File: src/rtl/gpp_dbg_pkg.sv
// Shared definitions for the gpp_calc debug unit.
// Holds the command opcodes, the controller FSM state encoding and the
// bit positions of the core flags inside the 4-bit {O,C,N,Z} flag vector.
package gpp_dbg_pkg;

  localparam logic [1:0] OP_NOP       = 2'd0;
  localparam logic [1:0] OP_CLEAR     = 2'd1;
  localparam logic [1:0] OP_DUMP_REGS = 2'd2;
  localparam logic [1:0] OP_DUMP_MEM  = 2'd3;

  localparam int FLAG_Z = 0;
  localparam int FLAG_N = 1;
  localparam int FLAG_C = 2;
  localparam int FLAG_O = 3;

  typedef enum logic [2:0] {
    ST_IDLE,
    ST_HALT,
    ST_CLR,
    ST_REGS,
    ST_MEM_RD,
    ST_MEM_WAIT,
    ST_MEM_EMIT,
    ST_FINISH
  } dbg_state_t;

endpackage

File: src/rtl/gpp_debug_unit_if.sv
// Command and stream bundle of the debug unit.
// master: the host side (issues commands, consumes the word stream).
// slave:  the debug unit (accepts commands, produces the word stream).
//   cmd_valid/cmd_ready/cmd_op/cmd_base/cmd_len : command handshake
//   out_valid/out_ready/out_data/out_tag/out_last : dump word stream
interface gpp_debug_unit_if #(
  parameter int DATA_W = 16,
  parameter int ADDR_W = 9
);
  logic              cmd_valid;
  logic              cmd_ready;
  logic [1:0]        cmd_op;
  logic [ADDR_W-1:0] cmd_base;
  logic [ADDR_W-1:0] cmd_len;
  logic              out_valid;
  logic              out_ready;
  logic [DATA_W-1:0] out_data;
  logic [ADDR_W-1:0] out_tag;
  logic              out_last;

  modport master (
    output cmd_valid, cmd_op, cmd_base, cmd_len, out_ready,
    input  cmd_ready, out_valid, out_data, out_tag, out_last
  );

  modport slave (
    input  cmd_valid, cmd_op, cmd_base, cmd_len, out_ready,
    output cmd_ready, out_valid, out_data, out_tag, out_last
  );
endinterface

File: src/rtl/gpp_dbg_stream_reg.sv
// Output holding register for the dump stream.
// Ports: clk/rst; load + load_data/load_tag/load_last offer a new word;
// ready from the consumer; valid/data/tag/last drive the stream; fire marks
// the edge on which the held word transfers.
// A word stays frozen while valid is high until it has been taken.
module gpp_dbg_stream_reg #(
  parameter int DATA_W = 16,
  parameter int TAG_W  = 9
) (
  input  logic              clk,
  input  logic              rst,
  input  logic              load,
  input  logic [DATA_W-1:0] load_data,
  input  logic [TAG_W-1:0]  load_tag,
  input  logic              load_last,
  input  logic              ready,
  output logic              valid,
  output logic [DATA_W-1:0] data,
  output logic [TAG_W-1:0]  tag,
  output logic              last,
  output logic              fire
);

  logic accept;

  assign fire   = valid & ready;
  // A new word may only replace the held one once it has been consumed.
  assign accept = load & (~valid | fire);

  always_ff @(posedge clk) begin
    if (rst) begin
      valid <= 1'b0;
      data  <= '0;
      tag   <= '0;
      last  <= 1'b0;
    end else if (accept) begin
      valid <= 1'b1;
      data  <= load_data;
      tag   <= load_tag;
      last  <= load_last;
    end else if (fire) begin
      valid <= 1'b0;
    end
  end

endmodule

File: src/rtl/gpp_debug_unit.sv
// Debug/inspection controller for the gpp_calc core family.
// Ports: clk/rst; dbg (command + dump stream bundle, slave side);
// halt_req/halt_ack core stall handshake; reg_bus/flags core state;
// mem_addr/mem_we/mem_wdata/mem_rdata second data-memory port;
// busy (not idle) and done (one-cycle completion pulse).
module gpp_debug_unit
  import gpp_dbg_pkg::*;
#(
  parameter int DATA_W = 16,
  parameter int ADDR_W = 9,
  parameter int NREG   = 3
) (
  input  logic                   clk,
  input  logic                   rst,
  gpp_debug_unit_if.slave        dbg,
  output logic                   halt_req,
  input  logic                   halt_ack,
  input  logic [NREG*DATA_W-1:0] reg_bus,
  input  logic [3:0]             flags,
  output logic [ADDR_W-1:0]      mem_addr,
  output logic                   mem_we,
  output logic [DATA_W-1:0]      mem_wdata,
  input  logic [DATA_W-1:0]      mem_rdata,
  output logic                   busy,
  output logic                   done
);

  localparam int CNT_W = ADDR_W + 1;
  localparam int IDX_W = $clog2(NREG + 1);

  dbg_state_t        state, next_state;
  logic [1:0]        op_q;
  logic [ADDR_W-1:0] addr_q;
  logic [CNT_W-1:0]  remain_q;
  logic [IDX_W-1:0]  idx_q;

  logic              cmd_take, addr_step, idx_step, wr_en;
  logic              load, ld_last, fire;
  logic [DATA_W-1:0] ld_data, reg_word, flag_word;
  logic [ADDR_W-1:0] ld_tag;

  // Register-file word selected by idx_q; the slot after the last register is the flags word.
  always_comb begin
    flag_word         = '0;
    flag_word[FLAG_Z] = flags[FLAG_Z];
    flag_word[FLAG_N] = flags[FLAG_N];
    flag_word[FLAG_C] = flags[FLAG_C];
    flag_word[FLAG_O] = flags[FLAG_O];
    reg_word          = flag_word;
    for (int i = 0; i < NREG; i++) begin
      if (idx_q == IDX_W'(i)) reg_word = reg_bus[i*DATA_W +: DATA_W];
    end
  end

  always_ff @(posedge clk) begin
    if (rst) state <= ST_IDLE;
    else     state <= next_state;
  end

  always_comb begin
    next_state = state;
    cmd_take   = 1'b0;
    addr_step  = 1'b0;
    idx_step   = 1'b0;
    load       = 1'b0;
    ld_data    = '0;
    ld_tag     = '0;
    ld_last    = 1'b0;
    halt_req   = 1'b0;
    wr_en      = 1'b0;
    case (state)
      ST_IDLE: begin
        if (dbg.cmd_valid) begin
          cmd_take   = 1'b1;
          next_state = (dbg.cmd_op == OP_NOP) ? ST_FINISH : ST_HALT;
        end
      end
      ST_HALT: begin
        halt_req = 1'b1;
        if (halt_ack) begin
          case (op_q)
            OP_CLEAR:     next_state = ST_CLR;
            OP_DUMP_REGS: next_state = ST_REGS;
            default:      next_state = ST_MEM_RD;
          endcase
        end
      end
      ST_CLR: begin
        halt_req  = 1'b1;
        wr_en     = 1'b1;
        addr_step = 1'b1;
        if (remain_q == CNT_W'(1)) next_state = ST_FINISH;
      end
      ST_REGS: begin
        // One word in flight at a time; finish once the flags word is taken.
        halt_req = 1'b1;
        if (!dbg.out_valid) begin
          load     = 1'b1;
          ld_data  = reg_word;
          ld_tag   = ADDR_W'(idx_q);
          ld_last  = (idx_q == IDX_W'(NREG));
          idx_step = 1'b1;
        end else if (fire && dbg.out_last) begin
          next_state = ST_FINISH;
        end
      end
      ST_MEM_RD: begin
        halt_req   = 1'b1;
        next_state = ST_MEM_WAIT;
      end
      ST_MEM_WAIT: begin
        halt_req   = 1'b1;
        load       = 1'b1;
        ld_data    = mem_rdata;
        ld_tag     = addr_q;
        ld_last    = (remain_q == CNT_W'(1));
        next_state = ST_MEM_EMIT;
      end
      ST_MEM_EMIT: begin
        halt_req = 1'b1;
        if (fire) begin
          if (remain_q == CNT_W'(1)) begin
            next_state = ST_FINISH;
          end else begin
            addr_step  = 1'b1;
            next_state = ST_MEM_RD;
          end
        end
      end
      ST_FINISH: next_state = ST_IDLE;
      default:   next_state = ST_IDLE;
    endcase
  end

  // Length 0 encodes a full sweep of memory, hence the extra counter bit.
  always_ff @(posedge clk) begin
    if (rst) begin
      op_q     <= OP_NOP;
      addr_q   <= '0;
      remain_q <= '0;
      idx_q    <= '0;
    end else if (cmd_take) begin
      op_q     <= dbg.cmd_op;
      addr_q   <= dbg.cmd_base;
      remain_q <= (dbg.cmd_len == '0) ? (CNT_W'(1) << ADDR_W) : {1'b0, dbg.cmd_len};
      idx_q    <= '0;
    end else begin
      if (addr_step) begin
        addr_q   <= addr_q + ADDR_W'(1);
        remain_q <= remain_q - CNT_W'(1);
      end
      if (idx_step) idx_q <= idx_q + IDX_W'(1);
    end
  end

  // The write strobe is cut as soon as reset is seen so an abort loses no extra word.
  assign mem_we        = wr_en & ~rst;
  assign mem_addr      = addr_q;
  assign mem_wdata     = '0;
  assign busy          = (state != ST_IDLE);
  assign done          = (state == ST_FINISH);
  assign dbg.cmd_ready = (state == ST_IDLE);

  gpp_dbg_stream_reg #(.DATA_W(DATA_W), .TAG_W(ADDR_W)) u_stream (
    .clk       (clk),
    .rst       (rst),
    .load      (load),
    .load_data (ld_data),
    .load_tag  (ld_tag),
    .load_last (ld_last),
    .ready     (dbg.out_ready),
    .valid     (dbg.out_valid),
    .data      (dbg.out_data),
    .tag       (dbg.out_tag),
    .last      (dbg.out_last),
    .fire      (fire)
  );

endmodule

File: src/flat_wrapper.sv
// flat-port wrapper written by rule: the top's interface ports become plain ports
module gpp_debug_unit_flat import gpp_dbg_pkg::*;
#(
  parameter int DATA_W = 16,
  parameter int ADDR_W = 9,
  parameter int NREG   = 3
)
  (clk, rst, halt_req, halt_ack, reg_bus, flags, mem_addr, mem_we, mem_wdata, mem_rdata, busy, done, dbg_cmd_valid, dbg_cmd_op, dbg_cmd_base, dbg_cmd_len, dbg_out_ready, dbg_cmd_ready, dbg_out_valid, dbg_out_data, dbg_out_tag, dbg_out_last);
  gpp_debug_unit_if #(.DATA_W(DATA_W), .ADDR_W(ADDR_W)) dbg_i ();
  input  logic clk;
  input  logic rst;
  output logic halt_req;
  input  logic halt_ack;
  input  logic [NREG*DATA_W-1:0] reg_bus;
  input  logic [3:0] flags;
  output logic [ADDR_W-1:0] mem_addr;
  output logic mem_we;
  output logic [DATA_W-1:0] mem_wdata;
  input  logic [DATA_W-1:0] mem_rdata;
  output logic busy;
  output logic done;
  input wire logic [$bits(dbg_i.cmd_valid)-1:0] dbg_cmd_valid;
  input wire logic [$bits(dbg_i.cmd_op)-1:0] dbg_cmd_op;
  input wire logic [$bits(dbg_i.cmd_base)-1:0] dbg_cmd_base;
  input wire logic [$bits(dbg_i.cmd_len)-1:0] dbg_cmd_len;
  input wire logic [$bits(dbg_i.out_ready)-1:0] dbg_out_ready;
  output wire logic [$bits(dbg_i.cmd_ready)-1:0] dbg_cmd_ready;
  output wire logic [$bits(dbg_i.out_valid)-1:0] dbg_out_valid;
  output wire logic [$bits(dbg_i.out_data)-1:0] dbg_out_data;
  output wire logic [$bits(dbg_i.out_tag)-1:0] dbg_out_tag;
  output wire logic [$bits(dbg_i.out_last)-1:0] dbg_out_last;
  assign dbg_i.cmd_valid = dbg_cmd_valid;
  assign dbg_i.cmd_op = dbg_cmd_op;
  assign dbg_i.cmd_base = dbg_cmd_base;
  assign dbg_i.cmd_len = dbg_cmd_len;
  assign dbg_i.out_ready = dbg_out_ready;
  assign dbg_cmd_ready = dbg_i.cmd_ready;
  assign dbg_out_valid = dbg_i.out_valid;
  assign dbg_out_data = dbg_i.out_data;
  assign dbg_out_tag = dbg_i.out_tag;
  assign dbg_out_last = dbg_i.out_last;
  gpp_debug_unit #(.DATA_W(DATA_W), .ADDR_W(ADDR_W), .NREG(NREG)) u_core (.clk(clk), .rst(rst), .dbg(dbg_i), .halt_req(halt_req), .halt_ack(halt_ack), .reg_bus(reg_bus), .flags(flags), .mem_addr(mem_addr), .mem_we(mem_we), .mem_wdata(mem_wdata), .mem_rdata(mem_rdata), .busy(busy), .done(done));
endmodule
File: config.mk
export PLATFORM = ihp-sg13g2
export DESIGN_NAME = gpp_debug_unit_flat
export DESIGN_NICKNAME = d
export VERILOG_FILES = /design/src/rtl/gpp_dbg_pkg.sv /design/src/rtl/gpp_debug_unit_if.sv /design/src/rtl/gpp_dbg_stream_reg.sv /design/src/rtl/gpp_debug_unit.sv /design/src/flat_wrapper.sv
export SDC_FILE = /design/constraint.sdc
export NUM_CORES = 1
export LEC_CHECK = 0
export ABC_AREA = 1
export CAP_MARGIN = 10
export CORE_ASPECT_RATIO = 0.75
export CORE_UTILIZATION = 43
export DETAILED_ROUTE_END_ITERATION = 8
export DONT_BUFFER_PORTS = 1
export MAX_ROUTING_LAYER = Metal4
export PLACE_DENSITY_LB_ADDON = 0.3
export REMOVE_ABC_BUFFERS = 1
export SYNTH_ARGS = -nofsm -noshare
export SYNTH_HDL_FRONTEND = slang
export SYNTH_HIERARCHICAL = 1
export SYNTH_SLANG_ARGS = --single-unit
File: constraint.sdc
create_clock -name clk -period 3.4 [get_ports clk]
set_clock_uncertainty 0.2 [all_clocks]
set_input_delay 0.68 -clock clk [delete_from_list [all_inputs] [get_ports clk]]
set_output_delay 0.68 -clock clk [all_outputs]
set_load 0.01 [all_outputs]
# Word level (Yosys, flattened, before mapping)
# Cells that the tools add are included.
# word_totals
reg_bits	53
inputBits	93
wordCells	84
out_inout_bits	57
# classes
n_bitwise	6
n_addsub	3
n_reduce_logical	11
eq_ne	19
mux	36
# ops
operator	count
two-way mux 16 bit	4
one-hot mux 16 bit (2 select lines)	1
two-way mux 10 bit	3
one-hot mux 3 bit (8 select lines)	1
two-way mux 3 bit	7
two-way mux 9 bit	2
one-hot mux 9 bit (2 select lines)	1
== test 3 bit (second input constant)	4
two-way mux 1 bit	11
== test 10 x 1 -> 1 bit (second input constant)	1
subtractor 10 x 1 -> 10 bit (second input constant)	1
adder 9 x 1 -> 9 bit (second input constant)	1
zero test 9 bit	1
== test 2 bit (second input constant)	3
== test 3 x 2 -> 1 bit (second input constant)	2
inequality test 2 x 1 -> 1 bit (second input constant)	3
inequality test 2 bit (second input constant)	3
one-hot mux 1 bit (2 select lines)	3
one-hot mux 3 bit (2 select lines)	1
AND reduction 6 bit	1
OR reduction 6 bit	1
== test 2 x 1 -> 1 bit (second input constant)	2
zero test 2 bit	2
two-way mux 2 bit	2
other kinds (10)	14

# Logic depth before layout (Yosys ltp)
# Gate-level depths: netlist of the first run.
# logic_depth
ltp_word	6
ltp_mapped	14
mapped_depth_nobuf	14

# By module
# The synthesis of the first run kept the hierarchy.
# modules_own_cells
module	seq_area_each_um2	cells_per_inst	instances	area_per_inst_um2
gpp_debug_unit	1273.7	376	1	4240.1
gpp_dbg_stream_reg	1322.7	175	1	2727.0

# Least setup slack after synthesis of the first run
# OpenSTA, ideal clock, no wires.
# synth_timing
kind	input-to-output
from	in rst
to	out mem_we
slack_ns	1.498
n_path_buf	1
required_ns	2.520
arrival_time_ns	1.022
stages	2
cell_sequence	buf_1 nor4_1
# synth_between
elab_chain_len	2
# synth_lines
element	line	source
from (decl)	flat_wrapper.sv:11	input logic rst;
NOT 1 bit	gpp_debug_unit.sv:157	assign mem_we = wr_en & ~rst;
AND 1 bit	gpp_debug_unit.sv:157	
to (decl)	flat_wrapper.sv:17	output logic mem_we;
# Every way passes these cells.

# Worst setup path in the final report of the first run
# layout_timing
from	reg u_core.state[1]
to	reg u_core.u_stream.tag[8]
# layout_between
elab_chain_len	3
word_cells_on_any_way	5
classes_between	eq/ne (2); mux (2); bitwise (1)
# layout_lines
element	line	source
from (decl)	gpp_debug_unit.sv:31	dbg_state_t state, next_state;
from (signal assigned)	gpp_debug_unit.sv:57	else state <= next_state;
== test 3 bit / == test 3 x 2 -> 1 bit (equally long branches)	gpp_debug_unit.sv:71	case (state)
one-hot mux 1 bit (2 select lines) *	gpp_debug_unit.sv:71	
net u_core.load	gpp_debug_unit.sv:38	logic load, ld_last, fire;
AND 1 bit *	gpp_dbg_stream_reg.sv:28	assign accept = load & (~valid | fire);
to (signal assigned)	gpp_dbg_stream_reg.sv:39	tag <= load_tag;
to (decl)	gpp_dbg_stream_reg.sv:19	output logic [TAG_W-1:0] tag,
# Mark *: on every way through the listed nets, which the timed path passes. The rest lies on a longest branch.
# A chain may end at the register's enable or synchronous reset.

==> impl_metrics.prom, run 1 <==
# TYPE chip_impl_metric gauge
chip_impl_metric{name="setup_viol_count_final",unit=""} 0
chip_impl_metric{name="synth.top_cell.area_share",unit=""} 0.373
chip_impl_metric{name="setup-tns-final",unit="ns"} 0
chip_impl_info{name="synth.top_cells.by_area",value="sg13g2_dfrbpq_1 (37%), sg13g2_nand2_1 (9.3%), sg13g2_nand3_1 (5.6%), sg13g2_a21oi_1 (5.1%), sg13g2_o21ai_1 (5.1%)"} 1
chip_impl_metric{name="cts_inserted_buffers",unit=""} 9
chip_impl_metric{name="syn-mean-instance-area",unit="µm²"} 12.6
chip_impl_metric{name="drv_slew",unit=""} 0
chip_impl_metric{name="globalRoute.totalOverflow",unit=""} 0
chip_impl_info{name="cpMaxStageDelayCell",value="sg13g2_nor2_1"} 1
chip_impl_metric{name="final_layout_size_suffix_gt1_frac",unit=""} 0.103
chip_impl_metric{name="num_rows",unit=""} 28
chip_impl_metric{name="cts_resized",unit=""} 0
chip_impl_metric{name="postRouteAntennaNets",unit=""} 0
chip_impl_metric{name="layout_min_cycle_time",unit="ns"} 2.16
chip_impl_metric{name="grt_start_max_net_pins",unit=""} 14
chip_impl_metric{name="crit_buf_inv",unit=""} 4
chip_impl_metric{name="arrival",unit="ns"} 2.02
chip_impl_info{name="crit_path_cell_trace",value="inv_1 -> nand2_1 -> nor2_1 -> inv_1 -> nand2_1 -> nand2_2 -> buf_1 -> buf_1 -> nand2b_1 -> nor2b_1"} 1
chip_impl_metric{name="grt_pass1_wl",unit="µm"} 24000
chip_impl_metric{name="sequential_to_total_area_share_from_yosys_stat",unit=""} 0.373
chip_impl_metric{name="max-vdd-ir-drop",unit="µV"} 4060
chip_impl_metric{name="detailed_placement_hpwl",unit="µm"} 12900
chip_impl_info{name="path_class",value="reg -> reg"} 1
chip_impl_metric{name="yosys_warnings",unit=""} 5
chip_impl_metric{name="fmax",unit="MHz"} 463
chip_impl_metric{name="worst_setup_hold_path_clk_slew",unit="ns"} 0.03
chip_impl_metric{name="fp.dieW",unit="µm"} 182
chip_impl_metric{name="synth_cell_type_count",unit=""} 29
chip_impl_info{name="rsz0062_at_grt",value="no"} 1
chip_impl_metric{name="routed_wire_length_per_instance",unit="µm"} 24.7
chip_impl_metric{name="numnets_final",unit=""} 714
chip_impl_metric{name="design.die.area",unit="µm²"} 26400
chip_impl_metric{name="max_fanout_violation_count",unit=""} 0
chip_impl_metric{name="grt_antenna_before_repair",unit=""} 0
chip_impl_metric{name="largest_stage_delay_on_the_critical_path",unit="ns"} 0.30
chip_impl_metric{name="path_max_fanout",unit=""} 8
chip_impl_metric{name="layout_worst_path_cycle_share",unit=""} 0.636
chip_impl_metric{name="worst_slew_margin_rel",unit=""} 0.858
chip_impl_metric{name="num-fill-cells",unit=""} 984
chip_impl_info{name="tritoncts",value="done"} 1
chip_impl_info{name="synth.largest_area_cell",value="sg13g2_dfrbpq_1"} 1
chip_impl_info{name="critical-path-top-delay-family",value="simple AND/OR/NAND/NOR gates"} 1
chip_impl_metric{name="io-pin-count",unit=""} 150
chip_impl_metric{name="cp.required",unit="ns"} 3.26
chip_impl_metric{name="routed_wirelength",unit="µm"} 15400
chip_impl_metric{name="leakage_power_total",unit="nW"} 515
chip_impl_metric{name="cap_violations",unit=""} 0
chip_impl_metric{name="drt-pass1-iter-count",unit=""} 4
chip_impl_metric{name="drt_iter0_markers",unit=""} 187
chip_impl_metric{name="grt_util_all_layers",unit=""} 0.110
chip_impl_metric{name="ys_ff_latch",unit=""} 53
chip_impl_metric{name="post-cts-setup-buffers",unit=""} 0
chip_impl_metric{name="clock_tree.htree_level_count",unit=""} 3
chip_impl_info{name="critical_path.startpoint_type",value="flop"} 1
chip_impl_info{name="status",value="completed"} 1
chip_impl_metric{name="worstSkewPairLatency",unit="ns"} 0.18
chip_impl_info{name="clk_root_buffer_cell",value="sg13g2_buf_8"} 1
chip_impl_metric{name="tapcell.inserted",unit=""} 0
chip_impl_metric{name="syn2layout_area_growth",unit="%"} 8.33
chip_impl_metric{name="routed-via-count",unit=""} 3429
chip_impl_metric{name="hold_buffers",unit=""} 0
chip_impl_metric{name="max-clock-path-buffers",unit=""} 2
chip_impl_info{name="hp-class",value="reg -> reg"} 1
chip_impl_metric{name="netlist_instances",unit=""} 551
chip_impl_metric{name="fin_worst_hold_slack",unit="ns"} 0.117
chip_impl_metric{name="clock_sinks",unit=""} 53
chip_impl_metric{name="hold_fails_final_rpt",unit=""} 0
chip_impl_metric{name="coreArea",unit="µm²"} 15500
chip_impl_metric{name="io_buffer_count",unit=""} 0
chip_impl_metric{name="initial_cell_density_of_the_core",unit=""} 0.450
chip_impl_metric{name="cellPowerDensity",unit="nW/µm²"} 336
chip_impl_metric{name="antenna_cells",unit=""} 0
chip_impl_metric{name="routabilityCongestion",unit=""} 0.735
chip_impl_metric{name="fp.dieH",unit="µm"} 145
chip_impl_metric{name="first_global_vias",unit=""} 3583
chip_impl_info{name="critical_path.endpoint_type",value="flop"} 1
chip_impl_metric{name="vias_per_cell",unit=""} 5.51
chip_impl_metric{name="drc",unit=""} 0
chip_impl_metric{name="mappedNetlistArea",unit="µm²"} 6970
chip_impl_metric{name="timing_worst_slew_pin_value",unit="ns"} 0.355
==> cell families after synthesis <==
family	share of synthesized area
AOI/OAI and AO/OA	0.135
xor gates and xnor gates	0.0104
buffers and inverters	0.106
DFF	0.373
other	0.00313
and+or+nand+nor	0.373
==> placed cells by master, fill, tap and decap left out, drive strengths merged, types with 4 or more instances in the layout <==
master,count
nand2b,39
nand3,43
o21ai,39
buf,44
a22oi,4
a221oi,13
nand2,95
nor2,44
nor2b,36
dfrbpq,53
xnor2,5
a21oi,39
tiehi,53
tielo,16
and2,12
inv,67
nor3,14
==> registers in the layout (all words and copies together), names as in the netlist <==
name,cells
u_core/mem_addr,9
u_core/state,3
u_core/u_stream/data,16
u_core/remain_q,10
u_core/u_stream/tag,9
u_core/idx_q,2
u_core/u_stream/valid,1
u_core/op_q,2
u_core/u_stream/last,1
==> Yosys cell counts (all sizes together) <==
cell / count
a21oi: 39
a221oi: 13
a22oi: 4
and2: 12
buf: 42
dfrbpq: 53
inv: 64
nand2: 95
nand2b: 39
nand3: 43
nand4: 3
nor2: 44
nor2b: 36
nor3: 14
nor4: 2
o21ai: 39
or2: 1
tiehi: 2
tielo: 1
xnor2: 5
==> stage by stage <==
step	instances	util	total power, mW	worst slack, ns	cell area (µm²)
final	622	0.487	2.54	1.24	7550
after global placement	610	0.472	2.16	1.28	7320
after CTS	622	0.487	2.56	1.20	7550
after global routing	622	0.487	2.72	0.975	7550
after floorplan	575	-	1.95	1.17	7070
after detailed placement	610	0.472	2.19	1.21	7320
==> cell type report <==
type / instances / area [µm²] / area share
inverter: 64 / 357 / 0.0474
timing repair buffer: 35 / 254 / 0.0337
tie: 69 / 501 / 0.0663
clock buffer: 9 / 212 / 0.0281
clock inverter: 3 / 16.3 / 0.00216
sequential: 53 / 2600 / 0.344
multi-input combinational: 389 / 3610 / 0.478
==> final timing paths <==
kind | startpoint | endpoint | slack [ns] | depth (start not counted)
min reg2reg | u_core/op_q[1]$_SDFFE_PP0P_ | u_core/op_q[1]$_SDFFE_PP0P_ | 0.12 | 2
max | u_core/state[1]$_SDFFE_PP0P_ | u_core/u_stream/tag[8]$_SDFFE_PP0P_ | 1.24 | 10
min | u_core/op_q[1]$_SDFFE_PP0P_ | u_core/op_q[1]$_SDFFE_PP0P_ | 0.12 | 2
max reg2reg | u_core/state[1]$_SDFFE_PP0P_ | u_core/u_stream/tag[8]$_SDFFE_PP0P_ | 1.24 | 10
==> power by group <==
part | switching [mW] | internal, mW | total, mW
logic | 0.475 | 0.401 | 0.877
clock network | 0.164 | 0.198 | 0.362
registers | 0.166 | 1.13 | 1.30
==> tightest hold or removal path: cells and delay by family (launching register included) <==
| family | cells | cell delay [ns] |
|---|---|---|
| AO/OA/AOI/OAI | 1 | 0.05 |
| flip-flops | 1 | 0.19 |
| buffers and inverters | 1 | 0.05 |
==> per-layer routing <==
layer   up-vias  global-route usage  share of wire  wire (µm)
Metal1     1877                   -              -          -
Metal2     1490               0.189           0.52       7980
Metal3       62               0.133           0.46       7090
Metal4        0                   0          0.020        312
Metal5        -                   -              0          0
(Power assumes the default switching activity.)
==> run 2, diff against run 1 <==
clock period = 2.1 ns   (was 3.4 ns; I/O delays follow)
==> run 2 against run 1 <==
  * Wire length rose by 1.1%
  * Sequential power grew 61%
  * Via count is 1.1% higher
  * Flip-flop and latch count unchanged
  * Hold slack worse by 0.023 ns
  * Design area is 0.41% higher
  * Final cell count grew 0.64%
  * Clock power increased by 59%
  * Fmax up 20%
  * Power rose by 62%
  * Critical path type unchanged
  * Largest cell class unchanged
  * Largest power group unchanged
==> impl_metrics.prom, run 2 (same netlist as run 1, synthesis figures left out) <==
# TYPE chip_impl_metric gauge
chip_impl_info{name="status",value="completed"} 1
chip_impl_metric{name="path_max_fanout",unit=""} 8
chip_impl_metric{name="clock_tree.htree_level_count",unit=""} 3
chip_impl_metric{name="io-pin-count",unit=""} 150
chip_impl_metric{name="initial_cell_density_of_the_core",unit=""} 0.450
chip_impl_metric{name="routed-via-count",unit=""} 3466
chip_impl_metric{name="coreArea",unit="µm²"} 15500
chip_impl_metric{name="largest_register_ffs",unit=""} 16
chip_impl_metric{name="final_area",unit="µm²"} 7580
chip_impl_metric{name="globalRoute.totalOverflow",unit=""} 0
chip_impl_metric{name="worstHoldPathCells",unit=""} 1
chip_impl_metric{name="layout_min_cycle_time",unit="ns"} 1.81
chip_impl_info{name="path_class",value="reg -> reg"} 1
chip_impl_info{name="clk_root_buffer_cell",value="sg13g2_buf_8"} 1
chip_impl_metric{name="metal4_length",unit="µm"} 230
chip_impl_metric{name="leakage_power_total",unit="nW"} 515
chip_impl_metric{name="arrival",unit="ns"} 1.67
chip_impl_info{name="leading_cell_type_in_the_layout_fill_and_taps_excluded",value="sg13g2_nand2_1"} 1
chip_impl_metric{name="cp.required",unit="ns"} 1.96
chip_impl_metric{name="grt_antenna_before_repair",unit=""} 0
chip_impl_metric{name="setup_viol_count_final",unit=""} 0
chip_impl_metric{name="grt_pass1_wl",unit="µm"} 24000
chip_impl_metric{name="worst_setup_hold_path_clk_slew",unit="ns"} 0.03
chip_impl_info{name="hp-class",value="in -> reg"} 1
chip_impl_metric{name="fp.dieW",unit="µm"} 182
chip_impl_metric{name="max_fanout_violation_count",unit=""} 0
chip_impl_metric{name="seqPwrFrac",unit=""} 0.508
chip_impl_metric{name="routabilityCongestion",unit=""} 0.737
chip_impl_metric{name="pwr-share-clk",unit=""} 0.140
chip_impl_info{name="tritoncts",value="done"} 1
chip_impl_metric{name="clock_sinks",unit=""} 53
chip_impl_metric{name="cts_resized",unit=""} 0
chip_impl_metric{name="syn2layout_area_growth",unit="%"} 8.78
chip_impl_metric{name="cap_violations",unit=""} 0
chip_impl_metric{name="reg2reg_depth",unit=""} 11
chip_impl_metric{name="routed_wirelength",unit="µm"} 15500
chip_impl_metric{name="worst_slew_margin_rel",unit=""} 0.873
chip_impl_info{name="top_regs",value="u_core/u_stream/data (16), u_core/remain_q (10)"} 1
chip_impl_metric{name="design.die.area",unit="µm²"} 26400
chip_impl_metric{name="grt_start_max_net_pins",unit=""} 14
chip_impl_metric{name="postRouteAntennaNets",unit=""} 0
chip_impl_info{name="layout_common_cells",value="sg13g2_nand2_1 (89), sg13g2_inv_1 (62), sg13g2_dfrbpq_1 (53), sg13g2_tiehi (53), sg13g2_nand3_1 (43)"} 1
chip_impl_metric{name="detailed_placement_hpwl",unit="µm"} 13200
chip_impl_metric{name="max-clock-path-buffers",unit=""} 2
chip_impl_metric{name="worstSkewPairLatency",unit="ns"} 0.18
chip_impl_metric{name="num_rows",unit=""} 28
chip_impl_metric{name="net-switching-power",unit="mW"} 1.31
chip_impl_metric{name="fmax",unit="MHz"} 553
chip_impl_info{name="rsz0062_at_grt",value="no"} 1
chip_impl_metric{name="first_global_vias",unit=""} 3595
chip_impl_metric{name="layout_worst_path_cycle_share",unit=""} 0.861
chip_impl_metric{name="fp.dieH",unit="µm"} 145
chip_impl_metric{name="drc",unit=""} 0
chip_impl_metric{name="final_layout_size_suffix_gt1_frac",unit=""} 0.104
chip_impl_metric{name="post-cts-setup-buffers",unit=""} 0
chip_impl_metric{name="hold_buffers",unit=""} 0
chip_impl_metric{name="power_switching_share",unit=""} 0.318
chip_impl_metric{name="internal-power",unit="mW"} 2.81
chip_impl_metric{name="post-route-util",unit=""} 0.489
chip_impl_info{name="critical_path.endpoint_type",value="flop"} 1
chip_impl_info{name="critical_path.startpoint_type",value="flop"} 1
chip_impl_metric{name="placedInstanceArea",unit="µm²"} 7350
chip_impl_metric{name="io_buffer_count",unit=""} 0
chip_impl_metric{name="cellPowerDensity",unit="nW/µm²"} 544
chip_impl_metric{name="routed_wire_length_per_instance",unit="µm"} 24.8
chip_impl_metric{name="drt-pass1-iter-count",unit=""} 4
chip_impl_metric{name="metal3_wirelength",unit="µm"} 7260
chip_impl_metric{name="antenna_cells",unit=""} 0
chip_impl_metric{name="drv_slew",unit=""} 0
chip_impl_metric{name="max-vdd-ir-drop",unit="µV"} 14200
chip_impl_metric{name="combPwrFrac",unit=""} 0.352
chip_impl_metric{name="drt_iter0_markers",unit=""} 138
chip_impl_metric{name="numnets_final",unit=""} 718
chip_impl_metric{name="grt_util_all_layers",unit=""} 0.109
chip_impl_metric{name="vias_per_cell",unit=""} 5.54
chip_impl_metric{name="hold_fails_final_rpt",unit=""} 0
chip_impl_info{name="register_with_the_most_flip_flops",value="u_core/u_stream/data"} 1
chip_impl_metric{name="tapcell.inserted",unit=""} 0
chip_impl_metric{name="routedLengthmetal2",unit="µm"} 8050
chip_impl_metric{name="cts_inserted_buffers",unit=""} 9
chip_impl_metric{name="timing_worst_slew_pin_value",unit="ns"} 0.319
-- run 2: critical path, stage by stage (launching register included) --
cell	delay, ns
sg13g2_dfrbpq_1	0.24
sg13g2_nand2_1	0.11
sg13g2_nor2_1	0.10
sg13g2_inv_1	0.06
sg13g2_nor2_2	0.13
sg13g2_inv_2	0.12
sg13g2_nand2_1	0.13
sg13g2_buf_1	0.19
sg13g2_buf_1	0.20
sg13g2_nand3_1	0.12
sg13g2_nand2_1	0.06
sg13g2_nor2b_2	0.03
-- run 2: per-stage QoR --
stage / total power [mW] / worst slack [ns] / instances / setup TNS [ns] / hold WS, ns
after floorplan: 3.15 / -0.135 / 575 / -2.99 / 0.0818
after global placement: 3.51 / 0.381 / 614 / 0 / 0.0975
after detailed placement: 3.56 / 0.296 / 614 / 0 / 0.104
after CTS: 4.14 / 0.295 / 626 / 0 / 0.0795
after global routing: 4.39 / 0.101 / 626 / 0 / 0.0755
final: 4.12 / 0.292 / 626 / 0 / 0.0940
-- run 2: final cells by class --
type / instances / area [µm²]
timing repair buffer: 39 / 285
fill: 973 / 7920
clock inverter: 3 / 16.3
multi-input combinational: 389 / 3610
sequential: 53 / 2600
inverter: 64 / 357
clock buffer: 9 / 212
tie: 69 / 501
-- run 2: power groups by stage --
| stage | Sequential (mW) | Combinational (mW) | Clock, mW |
|---|---|---|---|
| after global placement | 2.11 | 1.40 | 0 |
| after CTS | 2.11 | 1.44 | 0.592 |
| after detailed placement | 2.12 | 1.44 | 0 |
| after floorplan | 2.02 | 1.13 | 0 |
| after global routing | 2.14 | 1.63 | 0.632 |
| final | 2.09 | 1.45 | 0.575 |
-- run 2: path summary, 6_finish.rpt --
kind	from	to	slack [ns]
max	u_core/state[1]$_SDFFE_PP0P_	u_core/u_stream/tag[5]$_SDFFE_PP0P_	0.29
min	rst	u_core/remain_q[5]$_SDFFE_PP0P_	0.09
max reg2reg	u_core/state[1]$_SDFFE_PP0P_	u_core/u_stream/tag[5]$_SDFFE_PP0P_	0.29
min reg2reg	u_core/remain_q[5]$_SDFFE_PP0P_	u_core/remain_q[5]$_SDFFE_PP0P_	0.11
-- run 2: metal layers --
layer,global-route usage,share of wire,vias up
Metal1,-,-,1879
Metal2,0.186,0.52,1539
Metal3,0.132,0.47,48
Metal4,0,0.015,0
Metal5,-,0,-
==> run 3, diff against run 2 <==
==> constraint.sdc (replaced) <==
create_clock -name clk -period 1.75 [get_ports clk]
set_clock_uncertainty 0.2 [all_clocks]
set_input_delay 0.35 -clock clk [delete_from_list [all_inputs] [get_ports clk]]
set_output_delay 0.35 -clock clk [all_outputs]
set_load 0.005 [all_outputs]
==> run 3 against run 2 <==
  * Power rose by 19%
  * Combinational power rose by 21%
  * Register-to-register slack got worse by 0.11 ns
  * Largest power group unchanged
==> impl_metrics.prom, run 3 (same netlist as run 1, synthesis figures left out) <==
# TYPE chip_impl_metric gauge
chip_impl_info{name="status",value="completed"} 1
chip_impl_metric{name="routed_wirelength",unit="µm"} 16100
chip_impl_metric{name="routed-via-count",unit=""} 3528
chip_impl_metric{name="arrival",unit="ns"} 1.43
chip_impl_metric{name="numnets_final",unit=""} 721
chip_impl_info{name="critical_path.endpoint_type",value="flop"} 1
chip_impl_metric{name="hold_fails_final_rpt",unit=""} 0
chip_impl_metric{name="grt_pass1_wl",unit="µm"} 24600
chip_impl_metric{name="setup-tns-final",unit="ns"} 0
chip_impl_metric{name="post-route-util",unit=""} 0.491
chip_impl_metric{name="tapcell.inserted",unit=""} 0
chip_impl_metric{name="coreArea",unit="µm²"} 15500
chip_impl_metric{name="final_layout_size_suffix_gt1_frac",unit=""} 0.107
chip_impl_metric{name="design.die.area",unit="µm²"} 26400
chip_impl_metric{name="cap_violations",unit=""} 0
chip_impl_metric{name="routabilityCongestion",unit=""} 0.735
chip_impl_metric{name="layout_worst_path_cycle_share",unit=""} 0.897
chip_impl_metric{name="grt_start_max_net_pins",unit=""} 14
chip_impl_metric{name="max-vdd-ir-drop",unit="µV"} 18900
chip_impl_metric{name="vias_per_cell",unit=""} 5.61
chip_impl_metric{name="max-clock-path-buffers",unit=""} 2
chip_impl_metric{name="setup_viol_count_final",unit=""} 0
chip_impl_metric{name="largest_register_ffs",unit=""} 16
chip_impl_info{name="layout_common_cells",value="sg13g2_nand2_1 (89), sg13g2_inv_1 (62), sg13g2_dfrbpq_1 (53), sg13g2_tiehi (53), sg13g2_nand3_1 (43)"} 1
chip_impl_info{name="clk_root_buffer_cell",value="sg13g2_buf_8"} 1
chip_impl_metric{name="io-pin-count",unit=""} 150
chip_impl_metric{name="leakage_power_total",unit="nW"} 512
chip_impl_metric{name="post-cts-setup-buffers",unit=""} 0
chip_impl_metric{name="detailed_placement_hpwl",unit="µm"} 13600
chip_impl_metric{name="clock_sinks",unit=""} 53
chip_impl_metric{name="syn2layout_area_growth",unit="%"} 9.14
chip_impl_metric{name="fmax",unit="MHz"} 637
chip_impl_metric{name="cp.required",unit="ns"} 1.61
chip_impl_metric{name="finalPower",unit="mW"} 4.89
chip_impl_info{name="rsz0062_at_grt",value="no"} 1
chip_impl_metric{name="fp.dieH",unit="µm"} 145
chip_impl_metric{name="first_global_vias",unit=""} 3589
chip_impl_metric{name="worstSkewPairLatency",unit="ns"} 0.18
chip_impl_metric{name="drv_slew",unit=""} 0
chip_impl_metric{name="reg2reg_depth",unit=""} 10
chip_impl_metric{name="cts_resized",unit=""} 0
chip_impl_metric{name="drc",unit=""} 0
chip_impl_info{name="critical_path.startpoint_type",value="flop"} 1
chip_impl_metric{name="storage_element_area",unit="µm²"} 2600
chip_impl_metric{name="worst_slew_margin_rel",unit=""} 0.874
chip_impl_metric{name="timing_worst_slew_pin_value",unit="ns"} 0.316
chip_impl_metric{name="initial_cell_density_of_the_core",unit=""} 0.450
chip_impl_metric{name="fp.dieW",unit="µm"} 182
chip_impl_metric{name="worstHoldPathCells",unit=""} 1
chip_impl_metric{name="drt-pass1-iter-count",unit=""} 6
chip_impl_metric{name="clock_tree.htree_level_count",unit=""} 3
chip_impl_metric{name="layout_min_cycle_time",unit="ns"} 1.57
chip_impl_metric{name="max_fanout_violation_count",unit=""} 0
chip_impl_metric{name="cts_inserted_buffers",unit=""} 9
chip_impl_metric{name="globalRoute.totalOverflow",unit=""} 0
chip_impl_info{name="hp-class",value="in -> reg"} 1
chip_impl_metric{name="cellPowerDensity",unit="nW/µm²"} 644
chip_impl_metric{name="antenna_cells",unit=""} 0
chip_impl_metric{name="grt_antenna_before_repair",unit=""} 0
chip_impl_metric{name="hold_buffers",unit=""} 0
chip_impl_info{name="path_class",value="reg -> reg"} 1
chip_impl_metric{name="postRouteAntennaNets",unit=""} 0
chip_impl_metric{name="num_rows",unit=""} 28
chip_impl_metric{name="io_buffer_count",unit=""} 0
chip_impl_metric{name="grt_util_all_layers",unit=""} 0.112
chip_impl_info{name="tritoncts",value="done"} 1
chip_impl_info{name="leading_cell_type_in_the_layout_fill_and_taps_excluded",value="sg13g2_nand2_1"} 1
chip_impl_metric{name="drt_iter0_markers",unit=""} 204
chip_impl_info{name="top_regs",value="u_core/u_stream/data (16), u_core/remain_q (10)"} 1
chip_impl_metric{name="num-fill-cells",unit=""} 983
chip_impl_metric{name="multi_input_area",unit="µm²"} 3610
chip_impl_metric{name="routed_wire_length_per_instance",unit="µm"} 25.5
chip_impl_metric{name="path_max_fanout",unit=""} 8
chip_impl_info{name="register_with_the_most_flip_flops",value="u_core/u_stream/data"} 1
chip_impl_metric{name="worst_setup_hold_path_clk_slew",unit="ns"} 0.03
run 3: changes by cell type in the layout (fill, tap and decap cells not counted):
cell and delta:
sg13g2_buf_1 +1, sg13g2_buf_2 +2
run 3: stage by stage:
stage	std cells	instance area [µm²]	setup slack, ns	hold WS (ns)
floorplan	575	7070	-0.485	0.0818
finish	629	7600	0.181	0.0234
global placement	617	7370	0.236	0.0954
CTS	629	7600	0.133	0.0164
detailed placement	617	7370	0.147	0.101
global route	629	7600	0.00512	0.0104
run 3: path summary, 6_finish.rpt:
path / startpoint / end / slack (ns)
setup reg to reg: u_core/state[1]$_SDFFE_PP0P_ / u_core/u_stream/tag[8]$_SDFFE_PP0P_ / 0.18
hold reg to reg: u_core/remain_q[5]$_SDFFE_PP0P_ / u_core/remain_q[5]$_SDFFE_PP0P_ / 0.11
setup / recovery: u_core/state[1]$_SDFFE_PP0P_ / u_core/u_stream/tag[8]$_SDFFE_PP0P_ / 0.18
hold / removal: rst / u_core/remain_q[5]$_SDFFE_PP0P_ / 0.02
run 3: area by class of cell:
cell class	instances	share of cell area
multi-input cells	389	0.475
flip-flops and latches	53	0.341
tie cells	69	0.0659
inverters	64	0.0470
repair buffers	42	0.0408
clock buffers	9	0.0279
clock inverters	3	0.00215
run 3: power breakdown:
group | internal [mW] | switching, mW
Clock | 0.384 | 0.306
Combinational | 0.793 | 0.957
Sequential | 2.20 | 0.254
run 3: worst max-delay path: stages, from the launching register on:
cell and delay, ns:
sg13g2_dfrbpq_1 0.23, sg13g2_nand2_1 0.12, sg13g2_nor2_1 0.10, sg13g2_inv_1 0.06, sg13g2_nor2_2 0.07, sg13g2_inv_2 0.09, sg13g2_nand2_1 0.13, sg13g2_nand2_2 0.14
sg13g2_buf_2 0.16, sg13g2_nand2b_1 0.06, sg13g2_nor2b_1 0.09
run 3: layer usage:
metal	part of all wire	routed length, µm	track usage	vias to the layer above
Metal1	-	-	-	1889
Metal2	0.52	8350	0.197	1570
Metal3	0.45	7260	0.131	69
Metal4	0.029	459	0.00289	0
Metal5	0	0	-	-
